$ cat src/rtl/rv32i_pkg.sv
// Shared RV32I pipeline definitions: result-select and load funct3
// encodings plus the MEM/WB pipeline-register bundle.
package rv32i_pkg;

    localparam logic [1:0] RES_ALU  = 2'b00;
    localparam logic [1:0] RES_LOAD = 2'b01;
    localparam logic [1:0] RES_PC4  = 2'b10;
    localparam logic [1:0] RES_IMM  = 2'b11;

    localparam logic [2:0] F3_LB  = 3'b000;
    localparam logic [2:0] F3_LH  = 3'b001;
    localparam logic [2:0] F3_LW  = 3'b010;
    localparam logic [2:0] F3_LBU = 3'b100;
    localparam logic [2:0] F3_LHU = 3'b101;

    typedef struct packed {
        logic        valid;
        logic        reg_wr;
        logic [4:0]  rd;
        logic [1:0]  result_src;
        logic [2:0]  funct3;
        logic [1:0]  offset;
        logic [31:0] alu_result;
        logic [31:0] load_data;
        logic [31:0] pc_plus4;
        logic [31:0] imm_ext;
    } mem_wb_t;

endpackage

$ cat src/rtl/wb_stage_load_align.sv
// Load alignment: picks the byte/halfword addressed by the byte offset
// and sign- or zero-extends it; unknown funct3 codes behave as LW.
module load_align
    import rv32i_pkg::*;
(
    input  logic [2:0]  funct3,
    input  logic [1:0]  offset,
    input  logic [31:0] word,
    output logic [31:0] value
);

    logic [7:0]  byte_sel;
    logic [15:0] half_sel;

    // Select the addressed lane, then extend according to the load type
    always_comb begin
        byte_sel = word[{offset, 3'b000} +: 8];
        half_sel = offset[1] ? word[31:16] : word[15:0];
        case (funct3)
            F3_LB:   value = {{24{byte_sel[7]}}, byte_sel};
            F3_LBU:  value = {24'h0, byte_sel};
            F3_LH:   value = {{16{half_sel[15]}}, half_sel};
            F3_LHU:  value = {16'h0, half_sel};
            default: value = word;
        endcase
    end

endmodule

$ cat src/rtl/wb_stage.sv
// RV32I writeback stage: MEM/WB register, result select, register-file write port.
// Define WB_RETIRE_CNT_EN to build the 64-bit retired-instruction counter.
module wb_stage
    import rv32i_pkg::*;
#(
    parameter int DATA_WIDTH = 32
) (
    input  logic                  clk,
    input  logic                  reset,
    input  logic                  stall,
    input  logic                  flush,
    input  logic                  mem_valid,
    input  logic                  mem_reg_wr,
    input  logic [4:0]            mem_rd_addr,
    input  logic [1:0]            mem_result_src,
    input  logic [2:0]            mem_funct3,
    input  logic [DATA_WIDTH-1:0] mem_alu_result,
    input  logic [DATA_WIDTH-1:0] mem_load_data,
    input  logic [DATA_WIDTH-1:0] mem_pc_plus4,
    input  logic [DATA_WIDTH-1:0] mem_imm_ext,
    output logic                  wr_en,
    output logic [4:0]            wr_addr,
    output logic [DATA_WIDTH-1:0] wr_data,
`ifdef WB_RETIRE_CNT_EN
    output logic [63:0]           retire_count,
`endif
    output logic                  wb_valid
);

    mem_wb_t     r_q;
    mem_wb_t     r_d;
    logic [31:0] load_val;

    // Pack the incoming MEM-stage fields into the pipeline bundle
    always_comb begin
        r_d            = '0;
        r_d.valid      = mem_valid;
        r_d.reg_wr     = mem_reg_wr;
        r_d.rd         = mem_rd_addr;
        r_d.result_src = mem_result_src;
        r_d.funct3     = mem_funct3;
        r_d.offset     = mem_alu_result[1:0];
        r_d.alu_result = mem_alu_result;
        r_d.load_data  = mem_load_data;
        r_d.pc_plus4   = mem_pc_plus4;
        r_d.imm_ext    = mem_imm_ext;
    end

    // MEM/WB register: reset, then flush (bubble), then stall (hold), else capture
    always_ff @(posedge clk) begin
        if (reset) begin
            r_q <= '0;
        end else if (flush) begin
            r_q <= '0;
        end else if (!stall) begin
            r_q <= r_d;
        end
    end

    load_align u_load_align (
        .funct3 (r_q.funct3),
        .offset (r_q.offset),
        .word   (r_q.load_data),
        .value  (load_val)
    );

    // Architectural result select, combinational from the register
    always_comb begin
        case (r_q.result_src)
            RES_ALU:  wr_data = r_q.alu_result;
            RES_LOAD: wr_data = load_val;
            RES_PC4:  wr_data = r_q.pc_plus4;
            default:  wr_data = r_q.imm_ext;
        endcase
    end

    assign wr_en    = r_q.valid & r_q.reg_wr & (r_q.rd != 5'd0);
    assign wr_addr  = r_q.rd;
    assign wb_valid = r_q.valid;

`ifdef WB_RETIRE_CNT_EN
    logic        retire;
    logic [63:0] retire_cnt_q;

    // An occupant retires on the edge where it leaves the stage
    assign retire = r_q.valid & ~reset & (~stall | flush);

    // Free-running retired-instruction counter, wraps naturally
    always_ff @(posedge clk) begin
        if (reset) begin
            retire_cnt_q <= '0;
        end else if (retire) begin
            retire_cnt_q <= retire_cnt_q + 64'd1;
        end
    end

    assign retire_count = retire_cnt_q;
`endif

endmodule

$ cat config.mk
export PLATFORM = asap7
export DESIGN_NAME = wb_stage
export DESIGN_NICKNAME = d
export VERILOG_FILES = /design/src/rtl/rv32i_pkg.sv /design/src/rtl/wb_stage_load_align.sv /design/src/rtl/wb_stage.sv
export SDC_FILE = /design/constraint.sdc
export NUM_CORES = 1
export LEC_CHECK = 0
export ABC_AREA = 1
export BUFFER_PORTS_ARGS = -buffer_cell BUFx2_ASAP7_75t_R
export CORE_MARGIN = 2
export CORE_UTILIZATION = 25
export CORNER = TC
export DETAILED_ROUTE_END_ITERATION = 10
export PLACE_DENSITY = 0.43
export SLEW_MARGIN = 40
export SYNTH_ARGS = -nofsm -noshare
export SYNTH_HDL_FRONTEND = slang
export SYNTH_HIERARCHICAL = 1
export SYNTH_MINIMUM_KEEP_SIZE = 0
export SYNTH_SLANG_ARGS = --single-unit
$ cat constraint.sdc
# times in ps, capacitances in fF
create_clock -name clk -period 969 [get_ports clk]
set_input_delay 290.7 -clock clk [delete_from_list [all_inputs] [get_ports clk]]
set_output_delay 290.7 -clock clk [all_outputs]
set_load 1 [all_outputs]
==> impl_metrics.ini, run 1 <==
[status]
status = finished, final reports clean

[logic_synthesis]
avgSynthCellArea_um2 = 0.1361
synthAdderAreaFrac_pct = 0
ys.flop_type = DFFHQNx1
synthSimpleGateAreaFrac_pct = 29.31
netlist_top_cells_count = OAI21x1, AOI21x1, DFFHQNx1, NOR2x1, NOR3x1
yosys_warnings = 33
yosysSeqAreaShare_pct = 31.58
yosysTopAreaCell = DFFHQNx1
synth_top_area_share_pct = 31.58
synthArstFlopShare_pct = 0
ys_ff_latch = 140
synth_most_common_cell = OAI21x1
synth_nets = 1094
netlist_area_um2 = 129.3
syn_inst = 950
synth_compound_area_share_pct = 28.69
synth_area_leaders = DFFHQNx1, OAI21x1, AOI21x1
synth_comb_area_leader = simple AND/OR/NAND/NOR gates
synth-xor-area-share_pct = 0
synth.distinct_cells = 24

[route]
ant_nets = 0
drc = 0
wl_um = 3515
num_vias = 8476
wl_per_cell_um = 2.768
viasPerCell = 6.674
first_pass_iters = 4
drt_iter0_drc = 118

[min_path]
hold_path_depth = 1
hp-class = flop to flop
min_to = r_q[92]
hold_start = r_q[92]

[global_route]
global_route.usage.m3_pct = 10.17
gr-usage-m2_pct = 14.04
top_usage_layer = M2
grt_usage_pct = 6.071
overflow = 0
grt_pass1_wl_um = 5111
grt_max_degree = 84
grt_pass1_vias = 7917
m4_usage_pct = 3.280

[setup_path]
worstSetupPathType = flop to output pin
cp_max_fo = 34
reg2reg_depth = 2
cp-start-kind = flop
regToRegSetupSlack_ps = 745
reg2reg_to = r_q[134]
reg2reg_from = r_q[134]
critPathArrivalTime_ps = 500
end_kind = output pin
worstPathRequired_ps = 678

[clock_tree]
clk_pin_slew_ps = 13
cts_setup_buffers = 0
cts.path.max_buffers = 2
cts_buffers = 17
cts.repair.resized = 0
clock_latency_ps = 81
cts-htree-levels = 4
cts_hold_buf = 0
tritoncts = built
cts_sinks = 140
cts-root-buf = BUFx8

[final_layout]
final_nets = 1236
fin_util_pct = 29.96
areaGrowthSynthToFinish_pct = 17.81
drive_gt1_share_pct = 25.54
fillCellCount = 2379
antenna_cells = 0

[sta]
tightest_slew_ps = 180.7
final_max_slew_viol_count = 0
setup_viol = 0
grt_setup_unrepaired = false
max_freq_mhz = 1266
tns_ps = 0
finalCritPeriodShare_pct = 81.55
slew_headroom_pct = 43.54
hold_viol = 0
holdWs_ps = 51.82
finalClockSkew_ps = 0
fin_crit_ps = 790.2

[placement]
port_buffers = 182
hpwl_um = 2683
gp_congestion = 0.5447

[floorplanning]
die_y_um = 26.74
fp-row-count = 83
dieArea_um2 = 715.0
die_w_um = 26.74
core-area_um2 = 508.3
io_pins = 183
initial_core_util_pct = 25.43

[pwr]
report.power.total_uw = 518.9
p_per_area_nw_per_um2 = 3407
ir_drop_mv = 1.201
p_leak_uw = 0.1265

[run]
max-cap-violations = 0
-- worst max path at each step --
| stage | from | slack, ps | endpoint |
|---|---|---|---|
| after floorplan | r_q[128] | 400 | wr_data[23] |
| after global placement | r_q[131] | 272 | wr_data[22] |
| after detailed placement | r_q[131] | 270 | wr_data[21] |
| after CTS | r_q[131] | 178 | wr_data[21] |
| after global routing | r_q[131] | 154 | wr_data[8] |
| final | r_q[131] | 179 | wr_data[8] |
-- cells in the final DEF, fill, tap and decap left out, types with 3 or more instances in the layout --
| cell type | instances |
|---|---|
| BUFx2 | 182 |
| OAI21x1 | 152 |
| AOI21x1 | 145 |
| DFFHQNx1 | 138 |
| NOR2x1 | 98 |
| NOR3x1 | 96 |
| INVx1 | 87 |
| NAND2x1 | 80 |
| BUFx16f | 21 |
| AND2x2 | 13 |
| NAND3x2 | 13 |
| AOI22x1 | 12 |
| BUFx10 | 9 |
| AO21x1 | 8 |
| BUFx3 | 7 |
| INVx3 | 5 |
| BUFx24 | 5 |
| NAND3x1 | 5 |
| NAND2x2 | 4 |
| BUFx6f | 4 |
| NOR2x2 | 3 |
| BUFx12 | 3 |
-- per-layer routing --
metal  routed length (um)  vias up
M5                    214        2
M2                   1553     4619
M4                    285      124
M3                   1461      333
M1                      -     3398
M7                      0        -
M6                      0        0
-- area by class of cell --
type	count	area (um^2)	area share, %
clock inverter	4	0.5395	0.3542
multi-input combinational	631	74.98	49.24
tap	166	4.841	3.179
clock buffer	27	7.742	5.084
inverter	91	4.068	2.671
sequential	140	40.88	26.85
timing repair buffer	211	19.23	12.63
-- cell families after synthesis --
kind of cell,Yosys count
AOI/OAI and AO/OA,317
and+or+nand+nor,314
buffers and inverters,179
DFF,140
-- flip-flops by register name (all words and copies together) (netlist names) --
signal    cells
r_q         134
wr_addr       5
wb_valid      1
-- per-stage QoR --
| stage | instance area, um^2 | setup slack, ps | instances |
|---|---|---|---|
| after floorplan | 129.3 | 400.2 | 950 |
| after global placement | 139.8 | 272.2 | 1224 |
| after detailed placement | 141.3 | 269.7 | 1231 |
| after CTS | 149.5 | 178.4 | 1262 |
| after global routing | 152.3 | 153.6 | 1270 |
| final | 152.3 | 178.8 | 1270 |
-- power by group --
group	switching, uW	internal, uW	total, uW
registers	7.40	181	188
logic	47.2	29.2	76.4
clock network	82.8	171	254
-- worst max-delay path, cell delays in order (launching register included) --
cell      delay [ps]
DFFHQNx1          58
INVx2             17
BUFx3             63
NOR2x2            31
AND2x2            29
OAI21x1            7
BUFx3             32
BUFx16f           31
BUFx16f           30
NAND2x1           12
INVx1             13
NOR3x1            16
NOR2x1            19
NAND2x1           10
BUFx2             21
Power figures use the tool's default switching activity.
==> inputs of run 2 (changes only) <==
--- a/config.mk
+++ b/config.mk
@@ -11,7 +11,7 @@
 export CORE_UTILIZATION = 25
 export CORNER = TC
 export DETAILED_ROUTE_END_ITERATION = 10
-export PLACE_DENSITY = 0.43
+export PLACE_DENSITY = 0.44
 export SLEW_MARGIN = 40
 export SYNTH_ARGS = -nofsm -noshare
 export SYNTH_HDL_FRONTEND = slang
==> constraint.sdc (replaced) <==
# times in ps, capacitances in fF
create_clock -name clk -period 715 [get_ports clk]
set_input_delay 214.5 -clock clk [delete_from_list [all_inputs] [get_ports clk]]
set_output_delay 214.5 -clock clk [all_outputs]
set_load 1 [all_outputs]
==> impl_metrics.ini, run 2 (synthesis gave the netlist of run 1 again) <==
[pwr]
p_leak_uw = 0.1244
p_sw_uw = 190.5
p_per_area_nw_per_um2 = 4637
power_frac_clock_pct = 49.2
ir_drop_mv = 1.377
p_comb_share_pct = 14.5
pwr-share-seq_pct = 36.3
internal-power_uw = 511.2
p_sw_share_pct = 27.15

[route]
route.m3.wl_um = 1370
num_vias = 8331
viasPerCell = 6.570
ant_nets = 0
m2_length_um = 1511
route.m4.wl_um = 287
wl_um = 3382
first_pass_iters = 4
drt_iter0_drc = 70
drc = 0
wl_per_cell_um = 2.667

[clock_tree]
tritoncts = built
cts_hold_buf = 0
cts_setup_buffers = 0
clock_latency_ps = 79
cts-htree-levels = 4
cts_sinks = 140
cts-root-buf = BUFx8
clk_pin_slew_ps = 13
cts.repair.resized = 0
cts_buffers = 17
cts.path.max_buffers = 2

[setup_path]
worstSetupPathType = flop to output pin
cp_max_fo = 14
reg2reg_to = r_q[134]
reg2reg_depth = 2
critPathArrivalTime_ps = 449
reg2reg_from = r_q[134]
regToRegSetupSlack_ps = 481
end_kind = output pin
cp-start-kind = flop
worstPathRequired_ps = 500

[placement]
placed_cells = 1229
hpwl_um = 2609
gp_congestion = 0.5486
port_buffers = 182

[min_path]
hold_path_depth = 1
hold_start = r_q[80]
min_to = r_q[80]
hp-class = flop to flop

[sta]
finalClockSkew_ps = 0
tns_ps = 0
final_max_slew_viol_count = 0
tightest_slew_ps = 179.3
slew_headroom_pct = 43.95
grt_setup_unrepaired = false
max_freq_mhz = 1508
finalCritPeriodShare_pct = 92.75
hold_viol = 0
setup_viol = 0
fin_crit_ps = 663.2

[floorplanning]
dieArea_um2 = 715.0
fp-row-count = 83
initial_core_util_pct = 25.43
die_y_um = 26.74
die_w_um = 26.74
io_pins = 183
core-area_um2 = 508.3

[global_route]
grt_usage_pct = 5.883
grt_pass1_wl_um = 4994
grt_max_degree = 84
grt_pass1_vias = 8013
overflow = 0

[final_layout]
regMostFlops = r_q
areaGrowthSynthToFinish_pct = 17.10
antenna_cells = 0
final_nets = 1233
stdcell_count = 1268
largest_reg_flops = 134
final_common_cell = BUFx2
drive_gt1_share_pct = 25.41
final_cell_mix = BUFx2, OAI21x1, AOI21x1, DFFHQNx1, NOR2x1

[run]
max-cap-violations = 0

[status]
status = finished, final reports clean
## run 2: cell count changes in the layout (fill, tap and decap cells not counted)
cell / delta
BUFx10: -4
BUFx16f: -4
BUFx6f: +3
BUFx24: +2
BUFx4: -2
BUFx4f: -2
INVx6: +2
BUFx12f: -1
BUFx2: +1
BUFx3: +1
INVx3: +1
INVx5: +1
## run 2: power by group through the flow
stage | clock (uW) | sequential, uW | combinational [uW]
floorplan | 0 | 259 | 78.7
global placement | 0 | 261 | 99.5
detailed placement | 0 | 261 | 101
CTS | 352 | 255 | 101
global route | 360 | 255 | 109
finish | 345 | 255 | 102
## run 2: worst max-delay path by stage
stage | start | to
floorplan | r_q[128] | wr_data[23]
global placement | r_q[128] | wr_data[28]
detailed placement | r_q[128] | wr_data[19]
CTS | r_q[128] | wr_data[19]
global route | r_q[128] | wr_data[10]
finish | r_q[128] | wr_data[28]
## run 2: metrics by stage
stage / hold WS [ps] / cell area (um^2) / utilization, % / worst slack, ps / total power (uW)
floorplan: 49.97 / 129.3 / - / 222.4 / 337.5
CTS: 51.94 / 149.1 / 29.33 / 38.23 / 708.0
detailed placement: 51.84 / 140.7 / 27.69 / 133.7 / 361.9
finish: 51.95 / 151.4 / 29.78 / 51.84 / 701.9
global placement: 51.18 / 140.3 / 27.60 / 135.5 / 360.6
global route: 53.14 / 151.4 / 29.78 / 22.46 / 723.5
## run 2: routing by layer
metal | vias to the layer above | GRT usage [%] | share of wire [%]
M1 | 3391 | - | -
M2 | 4505 | 13.56 | 45
M3 | 298 | 9.639 | 41
M4 | 135 | 3.421 | 8.5
M5 | 2 | 2.619 | 6.3
M6 | 0 | 0 | 0
M7 | - | 0 | 0
## run 2: final cells by class
type	count	area [um^2]
clock buffers	24	7.407
clock inverters	8	0.9477
fillers	2358	356.9
inverters	91	4.068
multi-input cells	631	74.98
flip-flops and latches	140	40.88
well taps	166	4.841
repair buffers	208	18.24
## run 2: worst max-delay path, stage by stage, from the launching register on
cell and delay (ps):
DFFHQNx1 61, INVx1 30, INVx2 17, NOR2x1 14, NOR2x1 19, OAI21x1 64, BUFx6f 52, NAND3x2 12
INVx1 16, NOR3x1 20, NOR2x1 21, NAND2x1 10, BUFx2 21
==> inputs of run 3 (changes only) <==
--- a/config.mk
+++ b/config.mk
@@ -5,13 +5,14 @@
 export SDC_FILE = /design/constraint.sdc
 export NUM_CORES = 1
 export LEC_CHECK = 0
-export ABC_AREA = 1
+export ABC_AREA = 0
 export BUFFER_PORTS_ARGS = -buffer_cell BUFx2_ASAP7_75t_R
 export CORE_MARGIN = 2
 export CORE_UTILIZATION = 25
 export CORNER = TC
 export DETAILED_ROUTE_END_ITERATION = 10
-export PLACE_DENSITY = 0.44
+export GPL_ROUTABILITY_DRIVEN = 0
+export PLACE_DENSITY = 0.45
 export SLEW_MARGIN = 40
 export SYNTH_ARGS = -nofsm -noshare
 export SYNTH_HDL_FRONTEND = slang
==> impl_metrics.ini, run 3 <==
[status]
status = finished, final reports clean

[logic_synthesis]
netlist_area_um2 = 105.2
yosys_warnings = 33
netlist_top_cells_count = OA211x2, DFFHQNx1, NAND2x1, BUFx2, INVx1
synth_area_leaders = DFFHQNx1, OA211x2, NAND2x1
synth_top_area_share_pct = 38.81
synth.distinct_cells = 25
yosysSeqAreaShare_pct = 38.81
avgSynthCellArea_um2 = 0.1327
synth_nets = 937
ys_ff_latch = 140
synthArstFlopShare_pct = 0
ys.flop_type = DFFHQNx1
yosysTopAreaCell = DFFHQNx1
synth_most_common_cell = OA211x2
syn_inst = 793

[clock_tree]
cts-htree-levels = 4
clock_latency_ps = 87
clk_pin_slew_ps = 16
cts_setup_buffers = 0
cts_sinks = 140
cts.path.max_buffers = 2
tritoncts = built
cts_buffers = 17
cts-root-buf = BUFx4
cts_hold_buf = 0

[sta]
setup_viol = 0
hold_viol = 0
finalClockSkew_ps = 0
tns_ps = 0
finalCritPeriodShare_pct = 96.27
holdWs_ps = 77.00
final_max_slew_viol_count = 0
slew_headroom_pct = 50.13
tightest_slew_ps = 159.6
fin_crit_ps = 688.4
max_freq_mhz = 1453
grt_setup_unrepaired = false
timing.final.ws_setup_ps = 26.64

[final_layout]
final_nets = 1074
fillCellCount = 1977
fin_util_pct = 30.67
antenna_cells = 0
regMostFlops = r_q
final_common_cell = BUFx2
areaGrowthSynthToFinish_pct = 20.53
regArea_um2 = 40.87
drive_gt1_share_pct = 54.93
final_cell_mix = BUFx2, OA211x2, DFFHQNx1, NAND2x1, INVx1
largest_reg_flops = 134
multiInputGateArea_um2 = 54.47

[setup_path]
crit_chain = INVx1, INVx2, AO21x1, AO32x2, AO222x2, NAND2x1, OA211x2, AOI21x1, BUFx2
end_kind = output pin
path_buf_inv = 3
cp-start-kind = flop
slowest_delay_ps = 67
critPathArrivalTime_ps = 474
reg2reg_from = r_q[134]
crit_family = compound AO/OA/AOI/OAI gates
startpoint = r_q[97]
cp_max_fo = 25
worstSetupPathType = flop to output pin
regToRegSetupSlack_ps = 422
crit_slowest_cell = AO32x2
worstPathRequired_ps = 500

[min_path]
hp-class = flop to flop
hold_start = r_q[132]

[global_route]
overflow = 0
grt_pass1_wl_um = 4620
grt_usage_pct = 6.320
grt_max_degree = 141
grt_pass1_vias = 7313

[route]
viasPerCell = 7.250
first_pass_iters = 5
drt_iter0_drc = 283
drc = 0
wl_per_cell_um = 2.915
ant_nets = 0
wl_um = 3186
num_vias = 7924

[floorplanning]
fp-row-count = 75
dieArea_um2 = 600.8
die_w_um = 24.51
io_pins = 183
die_y_um = 24.51
initial_core_util_pct = 25.45
core-area_um2 = 413.3

[run]
max-cap-violations = 0

[placement]
port_buffers = 182
pre_cts_ws_ps = 94.76
hpwl_um = 2287

[pwr]
p_per_area_nw_per_um2 = 5194
p_leak_uw = 0.1190
report.power.total_uw = 658.5
ir_drop_mv = 1.715
run 3: changes by cell type in the layout (fill, tap and decap cells not counted), moves of 39 or more:
cell	before	now
AO21x1	8	47
AOI21x1	145	33
NAND2x1	80	127
NOR2x1	98	3
NOR3x1	96	0
OA211x2	0	171
OAI21x1	152	0
OR2x2	1	45
run 3: through the flow:
| stage | instances | cell area [um^2] |
|---|---|---|
| finish | 1093 | 126.8 |
| floorplan | 793 | 105.2 |
| global route | 1093 | 126.8 |
| detailed placement | 1054 | 117.3 |
| CTS | 1086 | 124.7 |
| global placement | 1052 | 116.4 |
run 3: kinds of logic after synthesis:
| family | Yosys count | share of synthesized area, % |
|---|---|---|
| AND/OR/NAND/NOR | 224 | 19.15 |
| AO/OA/AOI/OAI | 294 | 32.63 |
| flip-flops | 140 | 38.81 |
| buffers and inverters | 135 | 9.411 |
run 3: final timing paths:
path,cells past startpoint,end
hold / removal,2,r_q[132]
hold reg to reg,2,r_q[132]
setup / recovery,9,wr_data[13]
setup reg to reg,3,r_q[134]
run 3: report_power, final:
part | leakage, uW | internal, uW | switching [uW]
clock network | 0.0109 | 205 | 104
logic | 0.0766 | 55.3 | 44.3
registers | 0.0314 | 244 | 6.51
run 3: timing repair:
item,CTS,global route
gates resized for setup,1,0
endpoints found under the setup margin,4,0
hold endpoints to repair,0,0
run 3: layout make-up:
type                    instances  area share [%]
clock buffers                  27           5.301
clock inverters                 5          0.5175
inverters                      52           1.817
multi-input cells             518           42.96
flip-flops and latches        140           32.23
well taps                     150           3.450
repair buffers                201           13.72
run 3: routing by layer:
metal	global-route usage, %	vias up	part of all wire (%)	wire, um
M1	-	3080	-	-
M5	2.560	2	5.4	173
M3	11.53	406	44	1413
M4	3.688	115	10	321
M6	0	0	0	0
M7	0	-	0	0
M2	13.39	4321	40	1277
run 3: worst min-delay path, stage by stage, from the launching register on:
cell and delay [ps]:
DFFHQNx1 48, INVx1 11, OA211x2 31
